**config.mk**
```make
export PLATFORM = ihp-sg13g2
export DESIGN_NAME = instr_mem_loader
export DESIGN_NICKNAME = d
export VERILOG_FILES = /design/src/rtl/isa_pkg.sv /design/src/rtl/loader_fifo.sv /design/src/rtl/instr_mem_loader.sv
export SDC_FILE = /design/constraint.sdc
export NUM_CORES = 1
export LEC_CHECK = 0
export BUFFER_PORTS_ARGS = -buffer_cell sg13g2_buf_2
export CORE_MARGIN = 20
export CORE_UTILIZATION = 52
export CTS_CLUSTER_SIZE = 8
export DETAILED_ROUTE_END_ITERATION = 10
export PLACE_DENSITY = 0.89
export SYNTH_ARGS = -nofsm -noshare
export SYNTH_HDL_FRONTEND = slang
export SYNTH_SLANG_ARGS = --single-unit
```
**constraint.sdc**
```tcl
create_clock -name clk -period 1.2 [get_ports clk]
set_input_delay 0.18 -clock clk [delete_from_list [all_inputs] [get_ports clk]]
set_output_delay 0.18 -clock clk [all_outputs]
set_load 0.005 [all_outputs]
```
**src/rtl/isa_pkg.sv**
```systemverilog
// Instruction-word format shared by the loader (encode side) and decode-side checks.
// Opcodes, field positions/widths, the loader FSM state type and the field encoder.
package isa_pkg;

  localparam int OP_W    = 4;
  localparam int REG_W   = 5;
  localparam int FUNC_W  = 4;
  localparam int IMM_W   = 16;
  localparam int INSTR_W = 32;

  localparam int OP_LSB   = 28;
  localparam int RS_LSB   = 23;
  localparam int RT_LSB   = 18;
  localparam int RD_LSB   = 13;
  localparam int FUNC_LSB = 0;
  localparam int IMM_LSB  = 0;

  localparam logic [OP_W-1:0] OP_ADD = 4'd1;
  localparam logic [OP_W-1:0] OP_LW  = 4'd2;
  localparam logic [OP_W-1:0] OP_SW  = 4'd3;
  localparam logic [OP_W-1:0] OP_BEQ = 4'd4;

  typedef enum logic [1:0] {
    ST_IDLE,
    ST_LOAD,
    ST_DONE
  } loaderState_t;

  function automatic logic isLegalOp(input logic [OP_W-1:0] op);
    return op inside {OP_ADD, OP_LW, OP_SW, OP_BEQ};
  endfunction

  // Unknown opcodes encode to the all-zero NOP word the EX controller decodes by default.
  function automatic logic [INSTR_W-1:0] encodeInstr(
    input logic [OP_W-1:0]   op,
    input logic [REG_W-1:0]  rs,
    input logic [REG_W-1:0]  rt,
    input logic [REG_W-1:0]  rd,
    input logic [FUNC_W-1:0] func,
    input logic [IMM_W-1:0]  imm
  );
    logic [INSTR_W-1:0] word;
    word = '0;
    case (op)
      OP_ADD: begin
        word[OP_LSB +: OP_W]     = op;
        word[RS_LSB +: REG_W]    = rs;
        word[RT_LSB +: REG_W]    = rt;
        word[RD_LSB +: REG_W]    = rd;
        word[FUNC_LSB +: FUNC_W] = func;
      end
      OP_LW, OP_SW, OP_BEQ: begin
        word[OP_LSB +: OP_W]   = op;
        word[RS_LSB +: REG_W]  = rs;
        word[RT_LSB +: REG_W]  = rt;
        word[IMM_LSB +: IMM_W] = imm;
      end
      default: word = '0;
    endcase
    return word;
  endfunction

endpackage

```
**src/rtl/loader_fifo.sv**
```systemverilog
// DEPTH x WIDTH synchronous FIFO with occupancy count; DEPTH must be a power of two.
// Caller guarantees no pop when empty; push while full is legal only together with a pop.
module loader_fifo #(
  parameter int DEPTH = 4,
  parameter int WIDTH = 32
) (
  input  logic                       clk,
  input  logic                       rst_n,
  input  logic                       push,
  input  logic [WIDTH-1:0]           pushData,
  input  logic                       pop,
  output logic [WIDTH-1:0]           popData,
  output logic                       full,
  output logic                       empty,
  output logic [$clog2(DEPTH+1)-1:0] count
);

  localparam int PTR_W = $clog2(DEPTH);
  localparam int CNT_W = $clog2(DEPTH+1);

  logic [WIDTH-1:0] mem [DEPTH];
  logic [PTR_W-1:0] wrPtr;
  logic [PTR_W-1:0] rdPtr;

  // NOTE: sequential state uses non-blocking assignments so every flop samples pre-edge values.
  always_ff @(posedge clk or negedge rst_n) begin
    if (!rst_n) begin
      wrPtr <= '0;
      rdPtr <= '0;
      count <= '0;
    end else begin
      if (push) wrPtr <= wrPtr + PTR_W'(1);
      if (pop)  rdPtr <= rdPtr + PTR_W'(1);
      case ({push, pop})
        2'b10:   count <= count + CNT_W'(1);
        2'b01:   count <= count - CNT_W'(1);
        default: count <= count;
      endcase
    end
  end

  // NOTE: storage is not reset; an entry is only ever read after it has been written.
  always_ff @(posedge clk) begin
    if (push) mem[wrPtr] <= pushData;
  end

  assign popData = mem[rdPtr];
  assign full    = (count == CNT_W'(DEPTH));
  assign empty   = (count == '0);

endmodule

```
**src/rtl/instr_mem_loader.sv**
```systemverilog
// Encodes instruction fields, buffers them and writes them sequentially to instruction memory.
// Optional macro LOADER_ILLEGAL_OP_TRAP_EN: drop illegal opcodes and raise sticky err.
module instr_mem_loader
  import isa_pkg::*;
#(
  parameter int DEPTH  = 4,
  parameter int ADDR_W = 8
) (
  input  logic               clk,
  input  logic               rst_n,
  input  logic               start,
  input  logic [ADDR_W-1:0]  base_addr,
  input  logic [ADDR_W-1:0]  word_cnt,
  input  logic               in_valid,
  output logic               in_ready,
  input  logic [OP_W-1:0]    in_op,
  input  logic [REG_W-1:0]   in_rs,
  input  logic [REG_W-1:0]   in_rt,
  input  logic [REG_W-1:0]   in_rd,
  input  logic [FUNC_W-1:0]  in_func,
  input  logic [IMM_W-1:0]   in_imm,
  output logic               imem_req,
  input  logic               imem_gnt,
  output logic [ADDR_W-1:0]  imem_addr,
  output logic [INSTR_W-1:0] imem_wdata,
  output logic               done,
  output logic               busy,
  output logic               err
);

  localparam int CNT_W = $clog2(DEPTH+1);

  loaderState_t       state;
  logic [ADDR_W-1:0]  remaining;
  logic [INSTR_W-1:0] encWord;
  logic [INSTR_W-1:0] headWord;
  logic [CNT_W-1:0]   fifoCount;
  logic               fifoFull;
  logic               fifoEmpty;
  logic               accept;
  logic               push;
  logic               pop;

  assign encWord  = encodeInstr(in_op, in_rs, in_rt, in_rd, in_func, in_imm);
  assign pop      = imem_req && imem_gnt;
  // Words already buffered are owed to memory, so only (remaining - occupancy) more may enter.
  assign in_ready = (state == ST_LOAD) && (!fifoFull || pop) &&
                    (remaining > ADDR_W'(fifoCount));
  assign accept   = in_valid && in_ready;

`ifdef LOADER_ILLEGAL_OP_TRAP_EN
  logic legalOp;
  assign legalOp = isLegalOp(in_op);
  assign push    = accept && legalOp;

  always_ff @(posedge clk or negedge rst_n) begin
    if (!rst_n)                  err <= 1'b0;
    else if (accept && !legalOp) err <= 1'b1;
  end
`else
  assign push = accept;
  assign err  = 1'b0;
`endif

  loader_fifo #(
    .DEPTH(DEPTH),
    .WIDTH(INSTR_W)
  ) u_fifo (
    .clk      (clk),
    .rst_n    (rst_n),
    .push     (push),
    .pushData (encWord),
    .pop      (pop),
    .popData  (headWord),
    .full     (fifoFull),
    .empty    (fifoEmpty),
    .count    (fifoCount)
  );

  assign imem_req   = (state == ST_LOAD) && !fifoEmpty;
  assign imem_wdata = imem_req ? headWord : '0;

  always_ff @(posedge clk or negedge rst_n) begin
    if (!rst_n) begin
      state     <= ST_IDLE;
      remaining <= '0;
      imem_addr <= '0;
      done      <= 1'b0;
      busy      <= 1'b0;
    end else begin
      done <= 1'b0;
      case (state)
        ST_IDLE: begin
          if (start) begin
            imem_addr <= base_addr;
            remaining <= word_cnt;
            if (word_cnt == '0) begin
              state <= ST_DONE;
              done  <= 1'b1;
            end else begin
              state <= ST_LOAD;
              busy  <= 1'b1;
            end
          end
        end
        ST_LOAD: begin
          if (pop) begin
            imem_addr <= imem_addr + ADDR_W'(1);
            remaining <= remaining - ADDR_W'(1);
            if (remaining == ADDR_W'(1)) begin
              state <= ST_DONE;
              done  <= 1'b1;
              busy  <= 1'b0;
            end
          end
        end
        ST_DONE: state <= ST_IDLE;
        default: state <= ST_IDLE;
      endcase
    end
  end

endmodule
```
==> flow_metrics.py, run 1 <==
metrics = {
    "timing": {
        "setup_ws_ps": -262.2,
        "fin_crit_sh_pct": 121.8,
        "fmax_ghz": 0.6839,
        "timing.final.crit_period_ps": 1462,
        "drv_fanout": 1,
        "worstMarginPinSlew_ps": 254.0,
        "whs_ps": 40.22,
        "rsz0062_at_grt": "true",
        "drv_slew": 0,
        "hold_viol_final": 0,
        "slew_headroom_pct": 89.87,
        "finClkSkew_ps": 13.01,
        "setup_viol": 157,
    },
    "critical_path": {
        "arrival_ps": 1280,
        "worstPathRequired_ps": 1020,
        "reg2reg_to": "u_fifo.mem[0][30]",
        "crit_fanout": 5,
        "critPathLaunchType": "register",
        "rr_worst_depth": 9,
        "crit_end": "imem_wdata[22]",
        "rr_startpoint": "u_fifo.count[0]",
        "startpoint": "state[1]",
        "end_kind": "output port",
        "regToRegSetupSlack_ps": -130,
        "crit_type": "reg -> out",
    },
    "clocking": {
        "clk_path_buf_depth": 3,
        "cts_buffers": 49,
        "cts_hold_buf": 0,
        "clkTransAtPathRegs_ps": 30,
        "h-tree-depth": 5,
        "clk_latency_ps": 380,
        "cts_root_buf": "buf_8",
        "cts_tree": "done",
        "cts_sinks": 151,
    },
    "global_route": {
        "grt_use_total_pct": 8.782,
        "antenna_found_initial": 0,
        "grt_pass1_wl_um": 41940,
        "overflow": 0,
        "grt_pass1_vias": 6047,
        "grt_max_degree": 17,
    },
    "die": {
        "die_x_um": 203.0,
        "ios": 105,
        "taps": 0,
        "die_h_um": 203.0,
        "initial_utilization_pct": 53.46,
        "die-area_um2": 41190,
        "row_count": 42,
        "design.core.area_um2": 25830,
    },
    "synth": {
        "ys_seq_elements": 151,
        "syn_area_um2": 13810,
        "yosys.area.top_type": "dfrbpq_1",
        "synth_cell_types": 34,
        "synth_top_area_share_pct": 53.57,
        "synth_area_per_cell_um2": 22.75,
        "ys.flop_type": "dfrbpq_1",
        "synth_seq_area_share_pct": 53.57,
        "synth_area_leaders": "dfrbpq_1 54%, mux2_1 17%, mux4_1 8.6%",
        "yosys_warnings": 1,
        "postSynthCellCount": 607,
    },
    "run": {
        "maxCapViolations": 0,
    },
    "routing": {
        "routed_wl_um": 27180,
        "initialDrtViolationCount": 242,
        "routedWlPerCell_um": 28.28,
        "dr.pass1.iters": 4,
        "num_vias": 5529,
        "drc": 0,
        "postRouteAntennaNets": 0,
        "routed_via_density": 5.753,
    },
    "final_layout": {
        "diodes": 0,
        "drive_gt1_share_pct": 25.18,
        "final_cells": 961,
        "fin_nets": 1014,
        "syn_to_final_growth_pct": 32.43,
    },
    "placement": {
        "hpwlAfterDp_um": 19680,
        "portBuffers": 102,
        "place_inst": 884,
        "gp_congestion": 0.5517,
    },
    "power": {
        "power.density_nw_per_um2": 1295,
        "p_leak_uw": 0.6361,
        "ir_drop_mv": 13.49,
    },
    "run_status": {
        "violations": "max-fanout violations, negative setup slack",
        "status": "finished, violations left",
    },
    "min_path": {
        "worstHoldPathType": "in -> async",
    },
}
## cells in the final DEF, fill, tap and decap left out, types with 2 or more instances in the layout
master    count
a21o_1        4
a21oi_1      21
a21oi_2       7
a221oi_1      3
a22oi_1       7
and2_1       59
and3_1        2
and3_2        2
buf_1        55
buf_16       20
buf_2       124
buf_4         2
buf_8        69
dfrbpq_1    143
dfrbpq_2      8
inv_1        29
mux2_1      126
mux4_1       31
nand2_1      15
nand2b_1      6
nand2b_2      2
nand3_1      11
nand4_1       8
nor2_1       10
nor2_2        2
nor2b_1       3
nor3_1        3
nor3_2        2
nor4_1        3
nor4_2        2
o21ai_1      41
or2_1         4
tiehi       124
tielo         2
xnor2_1       5
## how the worst min path moves through the flow
stage,startpoint,to,slack [ps],depth (start not counted)
2_1_floorplan,rst_n,busy,280,0
3_3_place_gp,imem_addr[7],imem_addr[7],280,2
3_5_place_dp,busy,busy,290,2
4_1_cts,rst_n,remaining[6],20,1
5_1_grt,rst_n,remaining[6],20,1
6_report,rst_n,remaining[6],40,1
## through the flow
step | setup slack [ps] | utilization [%] | cell area, µm² | power [µW] | TNS, ps
floorplan | 3.064 | - | 14710 | 15020 | 0
global placement | -41.58 | 63.05 | 16290 | 17060 | -681.0
detailed placement | -88.55 | 63.05 | 16290 | 17260 | -3002
CTS | -302.6 | 70.05 | 18100 | 23450 | -20220
global route | -365.1 | 70.79 | 18290 | 24640 | -32830
finish | -262.2 | 70.79 | 18290 | 23690 | -18700
## worst max-delay path, stage by stage, from the launching register on
cell,delay (ps)
dfrbpq_2,180
nand2b_2,130
buf_8,90
nor2_2,120
buf_8,130
buf_8,80
and2_1,90
buf_2,90
## layer usage
metal   GRT usage (%)  wire length (µm)  up-vias
Metal5              0                 0        -
Metal4         0.1917               750        0
Metal3          13.94             11890      118
Metal2          21.90             14540     2510
Metal1              -                 -     2901
## power breakdown
part           internal [µW]  switching (µW)
combinational           4680            2720
sequential              9750             813
clock                   3970            1760
total                  18400            5290
## logic make-up after synthesis
group,count (synthesis),share of synthesized area [%]
mux,157,25.11
buf+inv,69,5.243
other cells,2,0.1051
simple gates,138,9.250
flops,151,53.57
compound gates,84,6.095
xor+xnor,6,0.6307
## what timing repair did
action                                  CTS  global route
resized for setup                        20            31
pin swaps                                 7            11
setup buffers                            16            11
endpoints found under the setup margin  117           181
hold endpoints to repair                  0             0
## final cells by class
type | instances | area [µm²]
tie cells | 126 | 914.5
clock buffers | 49 | 1504
flip-flops and latches | 151 | 7412
inverters | 20 | 108.9
repair buffers | 221 | 2584
clock inverters | 9 | 48.99
multi-input cells | 385 | 5715
fillers | 1059 | 7546
## flip-flops by register name, indices dropped and copies added (netlist names)
register and count:
u_fifo.mem 124, state 2, remaining 8, done 1, busy 1, u_fifo.count 3, imem_addr 8, u_fifo.wrPtr 2
u_fifo.rdPtr 2
## cell usage after synthesis, types with 6 or more instances
master	count
a21oi_1	22
a21oi_2	6
a22oi_1	7
and2_1	60
buf_1	22
buf_2	10
buf_8	13
dfrbpq_1	151
inv_1	20
mux2_1	126
mux4_1	31
nand2_1	15
nand2b_1	8
nand3_1	11
nand4_1	8
nor2_1	12
o21ai_1	41
(Power assumes the default switching activity.)
==> inputs of run 2 (changes only) <==
Settings changed: HOLD_SLACK_MARGIN set to 0.06.
==> flow_metrics.py, run 2 (synthesized netlist as in run 1, its figures left out) <==
metrics = {
    "run_status": {
        "status": "finished, violations left",
        "violations": "max-fanout violations, negative setup slack",
    },
    "clocking": {
        "cts_sinks": 151,
        "cts_root_buf": "buf_8",
        "h-tree-depth": 5,
        "clk_path_buf_depth": 3,
        "cts_buffers": 49,
        "clkTransAtPathRegs_ps": 20,
        "cts_tree": "done",
        "clk_latency_ps": 380,
    },
    "global_route": {
        "antenna_found_initial": 0,
        "grt_use_total_pct": 8.845,
        "grt_max_degree": 17,
        "grt_pass1_vias": 6106,
        "overflow": 0,
        "grt_pass1_wl_um": 42310,
    },
    "critical_path": {
        "arrival_ps": 1280,
        "end_kind": "output port",
        "crit_fanout": 5,
        "crit_type": "reg -> out",
        "worstPathRequired_ps": 1020,
        "critPathLaunchType": "register",
    },
    "power": {
        "p_int_uw": 18430,
        "p_leak_uw": 0.6304,
        "netSwitchingFraction_pct": 22.37,
        "power.density_nw_per_um2": 1284,
        "power_frac_comb_pct": 31.4,
        "ir_drop_mv": 13.32,
        "p_switching_uw": 5312,
        "seqPwrFrac_pct": 44.5,
        "clock_power_share_pct": 24.1,
    },
    "routing": {
        "routed_via_density": 5.793,
        "drc": 0,
        "initialDrtViolationCount": 263,
        "routed_wl_um": 27570,
        "dr.pass1.iters": 4,
        "num_vias": 5642,
        "postRouteAntennaNets": 0,
        "routedWlPerCell_um": 28.31,
    },
    "die": {
        "row_count": 42,
        "die_h_um": 203.0,
        "design.core.area_um2": 25830,
        "taps": 0,
        "ios": 105,
        "initial_utilization_pct": 53.46,
        "die_x_um": 203.0,
        "die-area_um2": 41190,
    },
    "final_layout": {
        "largest_reg_flops": 124,
        "reg_top3": "u_fifo.mem: 124 flops, imem_addr: 8 flops, remaining: 8 flops",
        "final.fill_count": 1033,
        "diodes": 0,
        "regMostFlops": "u_fifo.mem",
        "seq_area_um2": 7412,
        "multi_input_area_um2": 5715,
        "final_common_cell": "dfrbpq_1",
        "final_util_pct": 71.58,
        "fin_nets": 1027,
        "drive_gt1_share_pct": 24.95,
        "syn_to_final_growth_pct": 33.91,
        "final_cell_mix": "143 x dfrbpq_1, 126 x mux2_1, 125 x buf_2",
    },
    "timing": {
        "drv_fanout": 1,
        "whs_ps": 79.45,
        "setup_viol": 161,
        "finClkSkew_ps": 13.09,
        "slew_headroom_pct": 88.88,
        "hold_viol_final": 0,
        "rsz0062_at_grt": "true",
        "drv_slew": 0,
        "setup_ws_ps": -262.8,
        "timing.final.crit_period_ps": 1463,
        "fmax_ghz": 0.6836,
        "fin_crit_sh_pct": 121.9,
        "worstMarginPinSlew_ps": 278.9,
    },
    "run": {
        "maxCapViolations": 0,
    },
    "placement": {
        "hpwlAfterDp_um": 19680,
        "dp_slack_ps": -88.55,
        "portBuffers": 102,
        "gp_congestion": 0.5517,
    },
    "min_path": {
        "worstHoldPathType": "in -> reg",
    },
}
## run 2: cell count changes in the layout (fill, tap and decap cells not counted), sizes merged
cell / delta
buf: +1
dlygate4sd3: +12
## run 2: per-stage QoR
stage,cells,area [µm²],setup TNS [ps],total power (µW)
after detailed placement,884,16290,-3002,17260
final,974,18490,-18750,23740
after global routing,974,18490,-32980,24690
after global placement,884,16290,-681.0,17060
after floorplan,731,14710,0,15020
after CTS,970,18290,-20220,23480
## run 2: path summary, 6_finish.rpt
kind	slack (ps)	startpoint	end	depth (start not counted)
setup / recovery	-260	state[1]	imem_wdata[22]	7
hold reg to reg	300	busy	busy	2
setup reg to reg	-120	u_fifo.count[0]	u_fifo.mem[0][30]	9
hold / removal	80	word_cnt[0]	remaining[0]	3
min in group asynchronous	400	rst_n	remaining[6]	2
max in group asynchronous	460	rst_n	u_fifo.rdPtr[0]	3
## run 2: layout make-up
cell class / instances / share of cell area, %
multi-input cells: 385 / 30.91
clock buffers: 49 / 8.134
repair buffers: 234 / 15.08
flip-flops and latches: 151 / 40.08
clock inverters: 9 / 0.2649
inverters: 20 / 0.5887
tie cells: 126 / 4.945
## run 2: power by group through the flow
| stage | clock network (µW) | logic [µW] | registers [µW] |
|---|---|---|---|
| 2_1_floorplan | 0 | 4770 | 10300 |
| 3_3_place_gp | 0 | 6560 | 10500 |
| 3_5_place_dp | 0 | 6690 | 10600 |
| 4_1_cts | 5780 | 7150 | 10500 |
| 5_1_grt | 6020 | 7950 | 10700 |
| 6_report | 5730 | 7450 | 10600 |
## run 2: metal layers
layer	wire length [µm]	track usage (%)	up-vias
Metal3	11910	13.88	126
Metal5	0	0	-
Metal2	14860	22.27	2588
Metal4	803	0.1917	0
Metal1	-	-	2928
## run 2: worst max-delay path, stage by stage, from the launching register on
cell	delay (ps)
dfrbpq_2	180
nand2b_2	130
buf_8	90
nor2_2	120
buf_8	130
buf_8	80
and2_1	90
buf_2	90
## run 2: what timing repair did
| item | in CTS | in global routing |
|---|---|---|
| resized for setup | 20 | 31 |
| hold buffers | 12 | 0 |
| setup endpoints to repair | 117 | 181 |
| gates cloned | 0 | 0 |
| hold endpoints to repair | 15 | 0 |
| setup buffers | 16 | 12 |
| pin swaps | 7 | 11 |
==> inputs of run 3 (changes only) <==
Settings changed: GPL_TIMING_DRIVEN set to 0, REMOVE_ABC_BUFFERS set to 1, SKIP_CTS_REPAIR_TIMING set to 1.
==> flow_metrics.py, run 3 (synthesized netlist as in run 1, its figures left out) <==
metrics = {
    "run_status": {
        "status": "finished, violations left",
        "violations": "max-fanout violations, negative setup slack",
    },
    "timing": {
        "drv_slew": 0,
        "setup_ws_ps": -321.6,
        "drv_fanout": 1,
        "rsz0062_at_grt": "true",
        "tns_ps": -40310,
        "fmax_ghz": 0.6572,
        "whs_ps": 72.22,
        "timing.final.crit_period_ps": 1522,
        "setup_viol": 178,
        "worstMarginPinSlew_ps": 469.3,
        "finClkSkew_ps": 6.850,
        "slew_headroom_pct": 81.28,
        "fin_crit_sh_pct": 126.8,
        "hold_viol_final": 0,
    },
    "die": {
        "ios": 105,
        "die-area_um2": 41190,
        "die_x_um": 203.0,
        "taps": 0,
        "design.core.area_um2": 25830,
        "initial_utilization_pct": 53.46,
        "row_count": 42,
        "die_h_um": 203.0,
    },
    "global_route": {
        "grt_max_degree": 17,
        "overflow": 0,
        "grt_use_total_pct": 8.460,
        "grt_pass1_vias": 5655,
        "antenna_found_initial": 0,
        "grt_pass1_wl_um": 40190,
    },
    "final_layout": {
        "regMostFlops": "u_fifo.mem",
        "final_common_cell": "dfrbpq_1",
        "reg_top3": "u_fifo.mem: 124 flops, imem_addr: 8 flops, remaining: 8 flops",
        "diodes": 0,
        "final_cell_mix": "141 x dfrbpq_1, 126 x mux2_1, 124 x tiehi",
        "drive_gt1_share_pct": 26.78,
        "largest_reg_flops": 124,
        "fin_nets": 1024,
        "syn_to_final_growth_pct": 38.75,
        "post-route-cell-area_um2": 19160,
    },
    "placement": {
        "portBuffers": 102,
        "dp_slack_ps": -911.3,
        "place_area_um2": 15400,
        "gp_congestion": 0.5332,
        "hpwlAfterDp_um": 19180,
    },
    "critical_path": {
        "rr_startpoint": "state[1]",
        "crit_fanout": 8,
        "critPathLaunchType": "register",
        "startpoint": "state[1]",
        "arrival_ps": 1340,
        "worstPathRequired_ps": 1020,
        "end_kind": "output port",
        "crit_type": "reg -> out",
    },
    "power": {
        "p_leak_uw": 0.6254,
        "ir_drop_mv": 16.64,
        "power.density_nw_per_um2": 1299,
    },
    "clocking": {
        "clkTransAtPathRegs_ps": 30,
        "cts_sinks": 151,
        "clk_latency_ps": 370,
        "clk_path_buf_depth": 3,
        "cts_tree": "done",
        "h-tree-depth": 5,
        "cts_root_buf": "buf_8",
        "cts_buffers": 49,
    },
    "routing": {
        "routedWlPerCell_um": 32.41,
        "dr.pass1.iters": 5,
        "routed_wl_um": 31470,
        "routed_via_density": 6.215,
        "drc": 0,
        "postRouteAntennaNets": 0,
        "num_vias": 6035,
        "initialDrtViolationCount": 461,
    },
    "min_path": {
        "holdCritStartpoint": "base_addr[5]",
        "worstHoldPathType": "in -> reg",
    },
    "run": {
        "maxCapViolations": 0,
    },
}
==> run 3: report_power, final <==
group / internal [µW] / switching (µW)
Clock: 3970 / 1790
Combinational: 5390 / 3000
Sequential: 9750 / 976
==> run 3: metrics by stage <==
stage	util [%]	total power, µW	cells
2_1_floorplan	-	14800	682
4_1_cts	65.64	22280	895
5_1_grt	74.17	25750	971
3_5_place_dp	59.63	16520	837
3_3_place_gp	58.14	16250	784
6_report	74.17	24880	971
==> run 3: worst max-delay path: stages (launching register included) <==
cell	delay, ps
dfrbpq_2	200
nand2b_1	90
buf_2	90
buf_8	80
nor2_2	60
buf_8	100
buf_16	80
buf_16	70
and2_1	100
buf_2	90
==> run 3: cell type report <==
type | instances | area [µm²]
clock buffers | 49 | 1504
fillers | 926 | 6673
clock inverters | 9 | 48.99
multi-input cells | 385 | 5744
tie cells | 126 | 914.5
flip-flops and latches | 151 | 7415
repair buffers | 231 | 3422
inverters | 20 | 110.7
==> run 3: final timing paths <==
check / slack [ps] / depth (start not counted) / endpoint
setup / recovery: -320 / 9 / imem_wdata[25]
hold / removal: 70 / 3 / imem_addr[5]
setup reg to reg: -290 / 10 / u_fifo.mem[1][19]
hold reg to reg: 300 / 2 / imem_addr[7]
max in group asynchronous: 400 / 4 / remaining[7]
min in group asynchronous: 200 / 2 / u_fifo.wrPtr[1]
==> run 3: per-layer routing <==
metal,routed length (µm),global-route usage (%)
Metal2,17080,21.60
Metal3,12300,13.05
Metal4,2054,0.1810
Metal5,40,0
